--- src/rtl/mw_if.sv ---
// EX-to-MW result bus plus the MW memory-write and writeback outputs.
// Signal names match the stage's external port list.
interface mw_if #(
  parameter int CNT_W = 16
);
  logic             ex_v;
  logic             ex_we;
  logic [31:0]      ex_addr;
  logic [31:0]      ex_aluval;
  logic [31:0]      ex_cc;
  logic [31:0]      ex_newcc;
  logic [31:0]      ex_ccw;
  logic [7:0]       ex_modrm;
  logic             write_finished;
  logic             mw_stall;
  logic             mem_we;
  logic [31:0]      mem_addr;
  logic [31:0]      mem_wdata;
  logic             rf_we;
  logic [2:0]       rf_idx;
  logic [31:0]      rf_data;
  logic             cc_we;
  logic [31:0]      cc_out;
  logic [CNT_W-1:0] retire_cnt;
  logic             mw_err;

  // Handshake: an EX result is taken on any posedge where ex_v=1 and
  // mw_stall=0; while mw_stall=1 upstream holds its ex_* values unchanged.
  modport slave (
    input  ex_v, ex_we, ex_addr, ex_aluval, ex_cc, ex_newcc, ex_ccw, ex_modrm,
           write_finished,
    output mw_stall, mem_we, mem_addr, mem_wdata, rf_we, rf_idx, rf_data,
           cc_we, cc_out, retire_cnt, mw_err
  );

  modport master (
    output ex_v, ex_we, ex_addr, ex_aluval, ex_cc, ex_newcc, ex_ccw, ex_modrm,
           write_finished,
    input  mw_stall, mem_we, mem_addr, mem_wdata, rf_we, rf_idx, rf_data,
           cc_we, cc_out, retire_cnt, mw_err
  );
endinterface

--- src/rtl/mw_stage.sv ---
// Memory-write stage: issues data writes, does register/flag writeback,
// stalls upstream during outstanding writes and counts retirements.
module mw_stage #(
  parameter int TIMEOUT = 64,
  parameter int CNT_W   = 16
) (
  input  logic clk,
  input  logic r,
  mw_if.slave  bus,
  output logic [1:0] state_o
);
  typedef enum logic [1:0] {ST_IDLE = 2'd0, ST_WRITE = 2'd1, ST_ERR = 2'd2} state_t;
  localparam int TW = $clog2(TIMEOUT);

  state_t           state_q, state_d;
  logic [TW-1:0]    tmo_q, tmo_d;
  logic             mem_we_q, mem_we_d;
  logic [31:0]      mem_addr_q, mem_addr_d, mem_wdata_q, mem_wdata_d;
  logic             rf_we_q, rf_we_d;
  logic [2:0]       rf_idx_q, rf_idx_d;
  logic [31:0]      rf_data_q, rf_data_d;
  logic             cc_we_q, cc_we_d;
  logic [31:0]      cc_out_q, cc_out_d;
  logic [CNT_W-1:0] cnt_q, cnt_d;
  logic             err_q, err_d;
  // Flag result of the in-flight memory write, retired on completion.
  logic             pend_ccwe_q, pend_ccwe_d;
  logic [31:0]      pend_cc_q, pend_cc_d;
  // One-deep slot for a non-mem instruction whose retire edge is taken.
  logic             dfr_v_q, dfr_v_d, dfr_rfwe_q, dfr_rfwe_d, dfr_ccwe_q, dfr_ccwe_d;
  logic [2:0]       dfr_idx_q, dfr_idx_d;
  logic [31:0]      dfr_data_q, dfr_data_d, dfr_cc_q, dfr_cc_d;

  logic        stall, capture, is_mem, is_reg, new_ccwe, retire_mem;
  logic [31:0] merged;
  logic        unused_modrm;

  assign stall      = ((state_q == ST_WRITE) && !bus.write_finished) || (state_q == ST_ERR);
  assign capture    = bus.ex_v && !stall && !r;
  assign is_mem     = bus.ex_we && (bus.ex_modrm[7:6] != 2'b11);
  assign is_reg     = bus.ex_we && (bus.ex_modrm[7:6] == 2'b11);
  assign merged     = (bus.ex_cc & ~bus.ex_ccw) | (bus.ex_newcc & bus.ex_ccw);
  assign new_ccwe   = |bus.ex_ccw;
  assign retire_mem = (state_q == ST_WRITE) && bus.write_finished;
  assign unused_modrm = ^bus.ex_modrm[5:3];

  always_comb begin
    state_d = state_q;         tmo_d = tmo_q;
    mem_we_d = mem_we_q;       mem_addr_d = mem_addr_q;   mem_wdata_d = mem_wdata_q;
    rf_we_d = 1'b0;            rf_idx_d = rf_idx_q;       rf_data_d = rf_data_q;
    cc_we_d = 1'b0;            cc_out_d = cc_out_q;
    cnt_d = cnt_q;             err_d = err_q;
    pend_ccwe_d = pend_ccwe_q; pend_cc_d = pend_cc_q;
    dfr_v_d = dfr_v_q;         dfr_rfwe_d = dfr_rfwe_q;   dfr_ccwe_d = dfr_ccwe_q;
    dfr_idx_d = dfr_idx_q;     dfr_data_d = dfr_data_q;   dfr_cc_d = dfr_cc_q;

    case (state_q)
      ST_WRITE: begin
        if (bus.write_finished) begin
          mem_we_d = 1'b0;
          state_d  = ST_IDLE;
        end else if (tmo_q == TW'(TIMEOUT - 1)) begin
          mem_we_d = 1'b0;
          state_d  = ST_ERR;
          err_d    = 1'b1;
        end else begin
          tmo_d = tmo_q + 1'b1;
        end
      end
      default: ;
    endcase

    // At most one retirement per edge: completing write, then deferred slot.
    if (retire_mem) begin
      cc_we_d  = pend_ccwe_q;
      cc_out_d = pend_cc_q;
      cnt_d    = cnt_q + 1'b1;
    end else if (dfr_v_q) begin
      rf_we_d  = dfr_rfwe_q;
      if (dfr_rfwe_q) begin
        rf_idx_d  = dfr_idx_q;
        rf_data_d = dfr_data_q;
      end
      cc_we_d  = dfr_ccwe_q;
      cc_out_d = dfr_cc_q;
      cnt_d    = cnt_q + 1'b1;
      dfr_v_d  = 1'b0;
    end

    if (capture) begin
      if (is_mem) begin
        state_d     = ST_WRITE;
        tmo_d       = '0;
        mem_we_d    = 1'b1;
        mem_addr_d  = bus.ex_addr;
        mem_wdata_d = bus.ex_aluval;
        pend_ccwe_d = new_ccwe;
        pend_cc_d   = merged;
      end else if (retire_mem || dfr_v_q) begin
        dfr_v_d    = 1'b1;
        dfr_rfwe_d = is_reg;
        dfr_idx_d  = bus.ex_modrm[2:0];
        dfr_data_d = bus.ex_aluval;
        dfr_ccwe_d = new_ccwe;
        dfr_cc_d   = merged;
      end else begin
        rf_we_d = is_reg;
        if (is_reg) begin
          rf_idx_d  = bus.ex_modrm[2:0];
          rf_data_d = bus.ex_aluval;
        end
        cc_we_d  = new_ccwe;
        cc_out_d = merged;
        cnt_d    = cnt_q + 1'b1;
      end
    end
  end

  always_ff @(posedge clk) begin
    if (r) begin
      state_q <= ST_IDLE;  tmo_q <= '0;
      mem_we_q <= 1'b0;    mem_addr_q <= '0;  mem_wdata_q <= '0;
      rf_we_q <= 1'b0;     rf_idx_q <= '0;    rf_data_q <= '0;
      cc_we_q <= 1'b0;     cc_out_q <= '0;    cnt_q <= '0;    err_q <= 1'b0;
      pend_ccwe_q <= 1'b0; pend_cc_q <= '0;
      dfr_v_q <= 1'b0;     dfr_rfwe_q <= 1'b0; dfr_ccwe_q <= 1'b0;
      dfr_idx_q <= '0;     dfr_data_q <= '0;   dfr_cc_q <= '0;
    end else begin
      state_q <= state_d;  tmo_q <= tmo_d;
      mem_we_q <= mem_we_d; mem_addr_q <= mem_addr_d; mem_wdata_q <= mem_wdata_d;
      rf_we_q <= rf_we_d;  rf_idx_q <= rf_idx_d;  rf_data_q <= rf_data_d;
      cc_we_q <= cc_we_d;  cc_out_q <= cc_out_d;  cnt_q <= cnt_d;  err_q <= err_d;
      pend_ccwe_q <= pend_ccwe_d; pend_cc_q <= pend_cc_d;
      dfr_v_q <= dfr_v_d;  dfr_rfwe_q <= dfr_rfwe_d; dfr_ccwe_q <= dfr_ccwe_d;
      dfr_idx_q <= dfr_idx_d; dfr_data_q <= dfr_data_d; dfr_cc_q <= dfr_cc_d;
    end
  end

  assign bus.mw_stall   = stall;
  assign bus.mem_we     = mem_we_q;
  assign bus.mem_addr   = mem_addr_q;
  assign bus.mem_wdata  = mem_wdata_q;
  assign bus.rf_we      = rf_we_q;
  assign bus.rf_idx     = rf_idx_q;
  assign bus.rf_data    = rf_data_q;
  assign bus.cc_we      = cc_we_q;
  assign bus.cc_out     = cc_out_q;
  assign bus.retire_cnt = cnt_q;
  assign bus.mw_err     = err_q;
  assign state_o        = state_q;
endmodule
--- src/flat_wrapper.sv ---
// flat-port wrapper written by rule: the top's interface ports become plain ports
module mw_stage_flat 
#(
  parameter int TIMEOUT = 64,
  parameter int CNT_W   = 16
)
  (clk, r, state_o, bus_ex_v, bus_ex_we, bus_ex_addr, bus_ex_aluval, bus_ex_cc, bus_ex_newcc, bus_ex_ccw, bus_ex_modrm, bus_write_finished, bus_mw_stall, bus_mem_we, bus_mem_addr, bus_mem_wdata, bus_rf_we, bus_rf_idx, bus_rf_data, bus_cc_we, bus_cc_out, bus_retire_cnt, bus_mw_err);
  mw_if #(.CNT_W(CNT_W)) bus_i ();
  input  logic clk;
  input  logic r;
  output logic [1:0] state_o;
  input wire logic [$bits(bus_i.ex_v)-1:0] bus_ex_v;
  input wire logic [$bits(bus_i.ex_we)-1:0] bus_ex_we;
  input wire logic [$bits(bus_i.ex_addr)-1:0] bus_ex_addr;
  input wire logic [$bits(bus_i.ex_aluval)-1:0] bus_ex_aluval;
  input wire logic [$bits(bus_i.ex_cc)-1:0] bus_ex_cc;
  input wire logic [$bits(bus_i.ex_newcc)-1:0] bus_ex_newcc;
  input wire logic [$bits(bus_i.ex_ccw)-1:0] bus_ex_ccw;
  input wire logic [$bits(bus_i.ex_modrm)-1:0] bus_ex_modrm;
  input wire logic [$bits(bus_i.write_finished)-1:0] bus_write_finished;
  output wire logic [$bits(bus_i.mw_stall)-1:0] bus_mw_stall;
  output wire logic [$bits(bus_i.mem_we)-1:0] bus_mem_we;
  output wire logic [$bits(bus_i.mem_addr)-1:0] bus_mem_addr;
  output wire logic [$bits(bus_i.mem_wdata)-1:0] bus_mem_wdata;
  output wire logic [$bits(bus_i.rf_we)-1:0] bus_rf_we;
  output wire logic [$bits(bus_i.rf_idx)-1:0] bus_rf_idx;
  output wire logic [$bits(bus_i.rf_data)-1:0] bus_rf_data;
  output wire logic [$bits(bus_i.cc_we)-1:0] bus_cc_we;
  output wire logic [$bits(bus_i.cc_out)-1:0] bus_cc_out;
  output wire logic [$bits(bus_i.retire_cnt)-1:0] bus_retire_cnt;
  output wire logic [$bits(bus_i.mw_err)-1:0] bus_mw_err;
  assign bus_i.ex_v = bus_ex_v;
  assign bus_i.ex_we = bus_ex_we;
  assign bus_i.ex_addr = bus_ex_addr;
  assign bus_i.ex_aluval = bus_ex_aluval;
  assign bus_i.ex_cc = bus_ex_cc;
  assign bus_i.ex_newcc = bus_ex_newcc;
  assign bus_i.ex_ccw = bus_ex_ccw;
  assign bus_i.ex_modrm = bus_ex_modrm;
  assign bus_i.write_finished = bus_write_finished;
  assign bus_mw_stall = bus_i.mw_stall;
  assign bus_mem_we = bus_i.mem_we;
  assign bus_mem_addr = bus_i.mem_addr;
  assign bus_mem_wdata = bus_i.mem_wdata;
  assign bus_rf_we = bus_i.rf_we;
  assign bus_rf_idx = bus_i.rf_idx;
  assign bus_rf_data = bus_i.rf_data;
  assign bus_cc_we = bus_i.cc_we;
  assign bus_cc_out = bus_i.cc_out;
  assign bus_retire_cnt = bus_i.retire_cnt;
  assign bus_mw_err = bus_i.mw_err;
  mw_stage #(.TIMEOUT(TIMEOUT), .CNT_W(CNT_W)) u_core (.clk(clk), .r(r), .bus(bus_i), .state_o(state_o));
endmodule
--- config.mk ---
export PLATFORM = ihp-sg13g2
export DESIGN_NAME = mw_stage_flat
export DESIGN_NICKNAME = d
export VERILOG_FILES = /design/src/rtl/mw_if.sv /design/src/rtl/mw_stage.sv /design/src/flat_wrapper.sv
export SDC_FILE = /design/constraint.sdc
export NUM_CORES = 1
export LEC_CHECK = 0
export BUFFER_PORTS_ARGS = -buffer_cell sg13g2_buf_2
export CAP_MARGIN = 30
export CORE_MARGIN = 20
export CORE_UTILIZATION = 30
export DETAILED_ROUTE_END_ITERATION = 8
export HOLD_SLACK_MARGIN = 0.02
export SKIP_LAST_GASP = 1
export SYNTH_ARGS = -nofsm -noshare
export SYNTH_HDL_FRONTEND = slang
export SYNTH_SLANG_ARGS = --single-unit
--- constraint.sdc ---
create_clock -name clk -period 1.5 [get_ports clk]
set_clock_uncertainty 0.1 [all_clocks]
set_input_delay 0.3 -clock clk [delete_from_list [all_inputs] [get_ports clk]]
set_output_delay 0.3 -clock clk [all_outputs]
set_load 0.02 [all_outputs]
==> results of run 1 <==
-- Yosys cell counts (all sizes together) --
master / number
nor2: 225
nand2b: 3
nor4: 9
o21ai: 16
nand3: 44
a21o: 33
nor2b: 9
mux2: 100
and3: 3
xor2: 3
xnor2: 3
dfrbpq: 262
or2: 2
inv: 8
buf: 106
and2: 5
or3: 7
and4: 4
nand4: 6
tiehi: 1
a21oi: 153
a221oi: 1
nor3: 106
nand2: 240
-- metal layers --
layer	part of all wire (%)	wire (µm)	up-vias
Metal4	0.77	439	0
Metal1	-	-	5953
Metal2	54	30800	4998
Metal3	46	26100	107
Metal5	0	0	-
-- worst max-delay path: cells and delay by family, from the launching register on --
family	cells	cell delay [ns]
and+or+nand+nor	5	0.61
buffers and inverters	3	0.26
DFF	1	0.21
AOI/OAI and AO/OA	1	0.13
-- logic make-up (layout without fill, tap and decap cells) --
kind of cell / Yosys count / in the layout / share of synthesized area [%]
flops: 262 / 262 / 53.7
xor+xnor: 6 / 6 / 0.364
buf+inv: 114 / 585 / 6.63
other cells: 1 / 262 / 0.0303
compound gates: 203 / 203 / 8.47
mux: 100 / 100 / 7.59
simple gates: 663 / 663 / 23.2
-- power groups by stage --
| stage | Combinational (mW) | Sequential (mW) | Clock, mW |
|---|---|---|---|
| final | 1.00 | 9.73 | 7.02 |
| after global routing | 1.11 | 9.73 | 7.36 |
| after CTS | 0.988 | 9.73 | 7.10 |
| after detailed placement | 0.981 | 9.80 | 0 |
| after global placement | 0.965 | 9.80 | 0 |
| after floorplan | 0.471 | 9.85 | 0 |
-- worst min-delay path by stage --
stage                                     from                              endpoint  slack (ns)  cells after the start
finish                         bus_ex_addr[27]  u_core.bus.mem_addr[27]$_SDFFE_PP0P_        0.10                      3
global route                   bus_ex_addr[20]  u_core.bus.mem_addr[20]$_SDFFE_PP0P_        0.07                      3
CTS                            bus_ex_addr[27]  u_core.bus.mem_addr[27]$_SDFFE_PP0P_        0.05                      3
detailed placement  u_core.tmo_q[2]$_SDFF_PP0_            u_core.tmo_q[2]$_SDFF_PP0_        0.18                      2
global placement    u_core.tmo_q[2]$_SDFF_PP0_            u_core.tmo_q[2]$_SDFF_PP0_        0.18                      2
floorplan           u_core.tmo_q[2]$_SDFF_PP0_            u_core.tmo_q[2]$_SDFF_PP0_        0.16                      2
-- final cells by class --
type / instances / area (µm²) / area share [%]
timing repair buffer: 527 / 5490 / 17.1
tie: 262 / 1900 / 5.92
clock inverter: 1 / 7.26 / 0.0226
clock buffer: 49 / 2220 / 6.92
multi-input combinational: 972 / 9600 / 29.9
inverter: 8 / 50.8 / 0.158
sequential: 262 / 12800 / 40.0
-- stage by stage --
step | cell area (µm²) | hold WS, ns
2_1_floorplan | 25800 | 0.165
3_3_place_gp | 29500 | 0.179
3_5_place_dp | 29500 | 0.182
4_1_cts | 31700 | 0.0547
5_1_grt | 32100 | 0.0660
6_report | 32100 | 0.102
-- state kept, by name (all words and copies together) (netlist names) --
register and cells:
u_core.tmo_q 6, u_core.bus.rf_idx 3, u_core.bus.mem_we 1, u_core.bus.mw_err 1, u_core.bus.cc_out 32, u_core.pend_ccwe_q 1
u_core.bus.cc_we 1, u_core.bus.mem_addr 32, u_core.bus.rf_we 1, u_core.dfr_rfwe_q 1, u_core.bus.rf_data 32, u_core.pend_cc_q 32
u_core.state_o 2, u_core.dfr_cc_q 32, u_core.dfr_ccwe_q 1, u_core.dfr_data_q 32, u_core.bus.mem_wdata 32, u_core.dfr_idx_q 3
u_core.dfr_v_q 1, u_core.bus.retire_cnt 16
-- what timing repair did --
action,in CTS,in global routing
setup endpoints to repair,124,228
hold buffers,0,0
setup buffers,1,5
pin swaps,4,18
gates resized for setup,10,57
==> flow_summary.json, run 1 <==
{
  "synth_top_area_share_pct": 53.7,
  "fmax_ghz": 0.695,
  "cp_max_fo": 7,
  "status": "finished clean",
  "p_sw_share_pct": 16.2,
  "antenna_found_initial": 0,
  "placedCellCount": 2025,
  "fin_crit_sh_pct": 95.9,
  "cp_slowest_cell": "and4_2",
  "grt.metal2_usage_pct": 17.3,
  "dp_hpwl_mm": 46.8,
  "ant_nets": 0,
  "drv_fanout": 0,
  "syn-instance-count": 1349,
  "clkTransAtPathRegs_ns": 0.02,
  "mostFrequentLayoutCell": "buf_2",
  "ctsLongestPathBuffers": 3,
  "crit_start": "u_core.state_o[0]$_SDFF_PP0_",
  "r2r-start": "u_core.state_o[0]$_SDFF_PP0_",
  "diodes": 0,
  "synthToLayoutAreaGrowth_pct": 34.3,
  "r2r-end": "u_core.bus.rf_data[2]$_SDFF_PP0_",
  "clock_sinks": 262,
  "tightest_slew_ns": 0.228,
  "grt-ovfl-total": 0,
  "metal3_usage_pct": 11.8,
  "dieWidth_um": 322,
  "clockPowerShare_pct": 39.5,
  "dr.pass1.iters": 4,
  "die_height_um": 322,
  "floorplan.initialDensity_pct": 30.8,
  "layout_common_cells": "356 x buf_2, 262 x tiehi, 260 x dfrbpq_1, 229 x nand2_1, 183 x nor2_1",
  "path_class": "reg2reg",
  "pre_cts_ws_ns": -0.196,
  "cts_tree": "built",
  "hold_violations": 0,
  "wl_per_cell_um": 27.6,
  "fp-row-count": 73,
  "cp-end-kind": "flop",
  "finalSetupViolCount": 0,
  "crit_required_ns": 1.53,
  "grt_pass1_vias": 11700,
  "power.switching_mw": 2.88,
  "fillers": 4692,
  "cp-endpoint": "u_core.bus.rf_data[2]$_SDFF_PP0_",
  "reg2reg_slack_ns": 0.06,
  "grt-busiest-layer": "Metal2",
  "tns_ns": 0,
  "clk_latency_ns": 0.27,
  "slowest_delay_ns": 0.24,
  "grt_use_metal4_pct": 0,
  "synth-seq-cells": 262,
  "port_buffers": 323,
  "rsz0062_at_grt": "yes",
  "die_area_um2": 104000,
  "syn_area_per_cell_um2": 17.7,
  "slew_viol_final": 0,
  "hp-class": "in2reg",
  "netlist_area_um2": 23900,
  "ys_seq_area_share_pct": 53.7,
  "arrival_ns": 1.47,
  "via_per_inst": 5.31,
  "final_util_pct": 41.3,
  "setup_ws_ns": 0.0615,
  "cp-start-kind": "flop",
  "gp_congestion": 0.590,
  "grt_start_max_net_pins": 9,
  "internal_power_mw": 14.9,
  "tapCellCount": 0,
  "cts_root_buf": "buf_16",
  "htree_num_levels": 3,
  "maxCapViolations": 0,
  "postRouteWirelength_mm": 57.4,
  "maxSlewHeadroom_pct": 90.9,
  "p_leak_nw": 3070,
  "p_total_mw": 17.7,
  "yosysWarnings": 1,
  "grt_util_all_layers_pct": 7.13,
  "cts-buffers-inserted": 42,
  "grt_first_pass_wirelength_mm": 85.8,
  "yosysTopAreaCell": "dfrbpq_1",
  "pin_count": 327,
  "post_route_cells_drive_above_1_share_pct": 27.6,
  "layout.cells.non_filler": 2081,
  "synth_area_leaders": "dfrbpq_1 54%, mux2_1 7.6%, nand2_1 6.9%",
  "r2r_cells": 9,
  "num_vias": 11100,
  "detailedRoute.firstIterationViolations": 374,
  "irDropWorstVdd_mv": 16.1,
  "pwr-share-comb_pct": 5.7,
  "coreArea_um2": 77700,
  "timing.final.crit_period_ns": 1.44,
  "p_per_area_nw_per_um2": 553,
  "drc_errors": 0,
  "cp_cell_sequence": "nor2b_2, a21oi_2, inv_4, nor2_2, and4_2, buf_8, buf_1, nor2_1, nor3_2",
  "final_nets": 2248,
  "seqPwrFrac_pct": 54.8,
  "synth_cell_type_count": 36
}
No activity file was read; power rests on OpenSTA's default activity.
==> run 2: changes to the inputs <==
clock period = 1.75 ns   (was 1.5 ns; I/O delays follow)
==> flow_summary.json, run 2 (synthesis results as in run 1) <==
{
  "coreArea_um2": 77700,
  "drc_errors": 0,
  "cts_tree": "built",
  "post_route_cells_drive_above_1_share_pct": 23.9,
  "internal_power_mw": 12.7,
  "irDropWorstVdd_mv": 12.0,
  "seqPwrFrac_pct": 55.0,
  "num_vias": 10900,
  "status": "finished clean",
  "cp_cell_sequence": "nor2b_2, nand2_2, nand2b_1, buf_2, o21ai_1, buf_2, or3_1, a21oi_1",
  "cts-buffers-inserted": 42,
  "hold_violations": 0,
  "fin_crit_sh_pct": 91.5,
  "slowest_delay_ns": 0.24,
  "ant_nets": 0,
  "reg2reg_slack_ns": 0.15,
  "pin_count": 327,
  "dr.pass1.iters": 4,
  "pwr-share-comb_pct": 5.3,
  "dieWidth_um": 322,
  "die_height_um": 322,
  "die_area_um2": 104000,
  "setup_ws_ns": 0.148,
  "grt-ovfl-total": 0,
  "wl_per_cell_um": 27.6,
  "clk_latency_ns": 0.27,
  "final_nets": 2218,
  "fmax_ghz": 0.624,
  "tightest_slew_ns": 0.289,
  "power.switching_mw": 2.46,
  "floorplan.initialDensity_pct": 30.8,
  "place_area_um2": 28700,
  "grt_start_max_net_pins": 9,
  "fin_area_um2": 31000,
  "cp_slowest_cell": "dfrbpq_1",
  "diodes": 0,
  "timing.final.crit_period_ns": 1.60,
  "ctsLongestPathBuffers": 3,
  "layout_common_cells": "347 x buf_2, 262 x dfrbpq_1, 262 x tiehi, 229 x nand2_1, 202 x nor2_1",
  "arrival_ns": 1.64,
  "crit_top_cell": "buf_2",
  "mostFrequentLayoutCell": "buf_2",
  "p_sw_share_pct": 16.2,
  "port_buffers": 323,
  "dp_hpwl_mm": 45.8,
  "fp-row-count": 73,
  "drv_fanout": 0,
  "postRouteWirelength_mm": 56.6,
  "synthToLayoutAreaGrowth_pct": 29.5,
  "via_per_inst": 5.30,
  "finalSetupViolCount": 0,
  "p_per_area_nw_per_um2": 489,
  "detailedRoute.firstIterationViolations": 399,
  "grt_util_all_layers_pct": 6.97,
  "cp_max_fo": 8,
  "maxSlewHeadroom_pct": 88.5,
  "grt_pass1_vias": 11700,
  "clock_sinks": 262,
  "gp_congestion": 0.591,
  "tapCellCount": 0,
  "p_leak_nw": 3100,
  "htree_num_levels": 3,
  "pre_cts_ws_ns": -0.0250,
  "maxCapViolations": 0,
  "rsz0062_at_grt": "no",
  "hp-class": "in2reg",
  "cp-end-kind": "flop",
  "slew_viol_final": 0,
  "path_class": "reg2reg",
  "antenna_found_initial": 0,
  "crit_required_ns": 1.79,
  "clkTransAtPathRegs_ns": 0.03,
  "clockPowerShare_pct": 39.7,
  "cts_root_buf": "buf_16",
  "cts_hold_buf": 0,
  "grt_first_pass_wirelength_mm": 83.9,
  "cp-start-kind": "flop"
}
run 2: changes by cell type in the layout (fill, tap and decap cells not counted), moves of 5 or more:
cell and delta:
buf_16 -5, buf_2 -9, buf_4 -11, buf_1 +27, nor3_2 -5, buf_8 -32, nor2_2 -19, nor2_1 +19
nor3_1 +5
run 2: final timing paths:
path                             startpoint                                    to  cells past startpoint
max            u_core.state_o[0]$_SDFF_PP0_   u_core.bus.retire_cnt[9]$_SDFF_PP0_                      8
min                         bus_ex_addr[16]  u_core.bus.mem_addr[16]$_SDFFE_PP0P_                      3
max reg2reg    u_core.state_o[0]$_SDFF_PP0_   u_core.bus.retire_cnt[9]$_SDFF_PP0_                      8
min reg2reg  u_core.bus.mw_err$_SDFFE_PP0P_        u_core.bus.mw_err$_SDFFE_PP0P_                      2
run 2: final cells by class:
cell class              instances  area, µm²
inverters                       8       50.8
clock buffers                  49       2220
tie cells                     262       1900
flip-flops and latches        262      12800
fillers                      4818      46800
clock inverters                 1       7.26
multi-input cells             972       9490
repair buffers                497       4470
run 2: power groups by stage:
stage	Clock [mW]	Combinational, mW	Sequential (mW)
6_report	6.02	0.800	8.34
5_1_grt	6.35	0.889	8.34
4_1_cts	6.10	0.803	8.33
3_5_place_dp	0	0.800	8.40
3_3_place_gp	0	0.790	8.40
2_1_floorplan	0	0.404	8.44
run 2: critical path: cells and delay by family (launching register included):
kind	cells	cell delay (ns)
and+or+nand+nor	4	0.56
buffers and inverters	2	0.31
DFF	1	0.24
AOI/OAI and AO/OA	2	0.26
run 2: per-layer routing:
| layer | track usage, % | wire [µm] |
|---|---|---|
| Metal5 | 0 | 0 |
| Metal4 | 0 | 406 |
| Metal3 | 11.7 | 26100 |
| Metal2 | 16.6 | 30100 |
run 2: what timing repair did:
item,4_1_cts,5_1_grt
setup endpoints to repair,0,17
setup buffers,0,0
gates resized for setup,0,2
run 2: per-stage QoR:
| stage | cells | power (mW) | TNS (ns) | utilization [%] | hold WS, ns |
|---|---|---|---|---|---|
| floorplan | 1610 | 8.85 | 0 | - | 0.165 |
| CTS | 2051 | 15.2 | 0 | 39.8 | 0.101 |
| global placement | 2001 | 9.19 | 0 | 37.0 | 0.179 |
| global route | 2051 | 15.6 | 0 | 39.8 | 0.103 |
| finish | 2051 | 15.2 | 0 | 39.8 | 0.152 |
| detailed placement | 2001 | 9.20 | -0.0731 | 37.0 | 0.177 |
==> run 3: changes to the inputs <==
==> constraint.sdc (replaced) <==
create_clock -name clk -period 1.75 [get_ports clk]
set_clock_uncertainty 0.1 [all_clocks]
set_input_delay 0.0875 -clock clk [delete_from_list [all_inputs] [get_ports clk]]
set_output_delay 0.0875 -clock clk [all_outputs]
set_load 0.02 [all_outputs]
==> flow_summary.json, run 3 (synthesis results as in run 1) <==
{
  "via_per_inst": 5.36,
  "diodes": 0,
  "drc_errors": 0,
  "multi_input_area_um2": 9490,
  "placedCellCount": 1996,
  "mostFrequentLayoutCell": "buf_2",
  "num_vias": 11400,
  "hp-class": "in2reg",
  "cp_cell_sequence": "dlygate4sd3_1, buf_2, inv_2, a21oi_2, inv_4, nor2_2, nand3_1, buf_2, buf_1, nand2_1, a21oi_1",
  "fp-row-count": 73,
  "final_nets": 2286,
  "r2r-start": "u_core.state_o[0]$_SDFF_PP0_",
  "cts-buffers-inserted": 42,
  "path_class": "in2reg",
  "status": "finished clean",
  "cts_root_buf": "buf_16",
  "fillers": 4733,
  "tapCellCount": 0,
  "ant_nets": 0,
  "crit_required_ns": 1.79,
  "clock_sinks": 262,
  "cp_max_fo": 8,
  "p_per_area_nw_per_um2": 477,
  "finalSetupViolCount": 0,
  "clk_latency_ns": 0.27,
  "dp_hpwl_mm": 46.2,
  "grt_start_max_net_pins": 9,
  "hold_path_depth": 4,
  "htree_num_levels": 3,
  "cts_tree": "built",
  "die_height_um": 322,
  "grt_pass1_vias": 12000,
  "synthToLayoutAreaGrowth_pct": 33.9,
  "fin_crit_sh_pct": 92.7,
  "floorplan.initialDensity_pct": 30.8,
  "timing.final.crit_period_ns": 1.62,
  "tightest_slew_ns": 0.291,
  "wl_per_cell_um": 27.8,
  "grt-ovfl-total": 0,
  "detailedRoute.firstIterationViolations": 417,
  "layout.cells.non_filler": 2119,
  "hold_violations": 0,
  "ctsLongestPathBuffers": 3,
  "slowest_delay_ns": 0.37,
  "r2r-end": "u_core.bus.mem_addr[31]$_SDFFE_PP0P_",
  "grt_util_all_layers_pct": 7.24,
  "maxCapViolations": 0,
  "coreArea_um2": 77700,
  "antenna_found_initial": 0,
  "tns_ns": 0,
  "seqCellArea_um2": 12800,
  "irDropWorstVdd_mv": 16.3,
  "drv_fanout": 0,
  "pin_count": 327,
  "die_area_um2": 104000,
  "maxSlewHeadroom_pct": 88.4,
  "hold_path.startpoint": "bus_ex_newcc[11]",
  "layout_common_cells": "353 x buf_2, 262 x dfrbpq_1, 262 x tiehi, 229 x nand2_1, 203 x nor2_1",
  "r2r_cells": 9,
  "postRouteWirelength_mm": 58.9,
  "slew_viol_final": 0,
  "fmax_ghz": 0.616,
  "clkTransAtPathRegs_ns": 0.02,
  "final_util_pct": 41.2,
  "p_total_mw": 15.3,
  "rsz0062_at_grt": "yes",
  "crit_top_cell": "buf_2",
  "p_leak_nw": 3050,
  "whs_ns": 0.0589,
  "arrival_ns": 1.66,
  "cp_slowest_cell": "dlygate4sd3_1",
  "dieWidth_um": 322,
  "cp-end-kind": "flop",
  "dr.pass1.iters": 4,
  "port_buffers": 323,
  "cp-start-kind": "input port",
  "hold_end": "u_core.pend_cc_q[11]$_SDFFE_PP0P_",
  "grt_first_pass_wirelength_mm": 87.3,
  "reg2reg_slack_ns": 0.15,
  "post_route_cells_drive_above_1_share_pct": 22.8,
  "gp_congestion": 0.589
}
[run 3: where the power goes]
group          internal (mW)  switching (mW)
clock                   4.07            1.96
combinational          0.417           0.493
sequential              8.29          0.0462
total                   12.8            2.50
[run 3: how the worst max path moves through the flow]
stage                                  from                              endpoint  slack [ns]
5_1_grt        u_core.state_o[1]$_SDFF_PP0_       u_core.bus.cc_out[3]$_SDFF_PP0_      -0.005
2_1_floorplan  u_core.state_o[0]$_SDFF_PP0_    u_core.dfr_data_q[23]$_SDFFE_PP0P_        0.35
6_report                 bus_write_finished  u_core.bus.mem_addr[31]$_SDFFE_PP0P_        0.13
3_3_place_gp   u_core.state_o[1]$_SDFF_PP0_      u_core.bus.cc_out[10]$_SDFF_PP0_        0.11
3_5_place_dp   u_core.state_o[1]$_SDFF_PP0_      u_core.bus.cc_out[10]$_SDFF_PP0_        0.10
4_1_cts        u_core.state_o[0]$_SDFF_PP0_     u_core.bus.rf_data[20]$_SDFF_PP0_        0.07
[run 3: area by class of cell]
| type | count | share of cell area [%] |
|---|---|---|
| tie cells | 262 | 5.94 |
| flip-flops and latches | 262 | 40.1 |
| repair buffers | 565 | 17.2 |
| multi-input cells | 972 | 29.6 |
| inverters | 8 | 0.159 |
| clock inverters | 1 | 0.0227 |
| clock buffers | 49 | 6.94 |
[run 3: what timing repair did]
| action | in CTS | in global routing |
|---|---|---|
| setup endpoints to repair | 0 | 31 |
| setup buffers | 0 | 1 |
| gates resized for setup | 0 | 4 |
| hold buffers | 72 | 0 |
| endpoints found under the hold margin | 139 | 0 |
[run 3: per-layer routing]
metal   share of wire [%]  up-vias  wire length, µm  track usage, %
Metal1                  -     6015                -               -
Metal2                 54     5226            31700            17.6
Metal3                 45      123            26600            11.9
Metal4                1.0        3              612          0.0329
Metal5              0.056        -               33               0
[run 3: per-stage QoR]
stage / instance area, µm² / setup slack, ns
after CTS: 32000 / 0.0713
after detailed placement: 28600 / 0.104
after global placement: 28600 / 0.112
final: 32000 / 0.128
after floorplan: 25800 / 0.351
after global routing: 32000 / -0.00544
[run 3: critical path, delay by kind of cell]
| kind | cells | cell delay, ns |
|---|---|---|
| buf+inv | 6 | 1.04 |
| compound gates | 2 | 0.19 |
| simple gates | 3 | 0.36 |
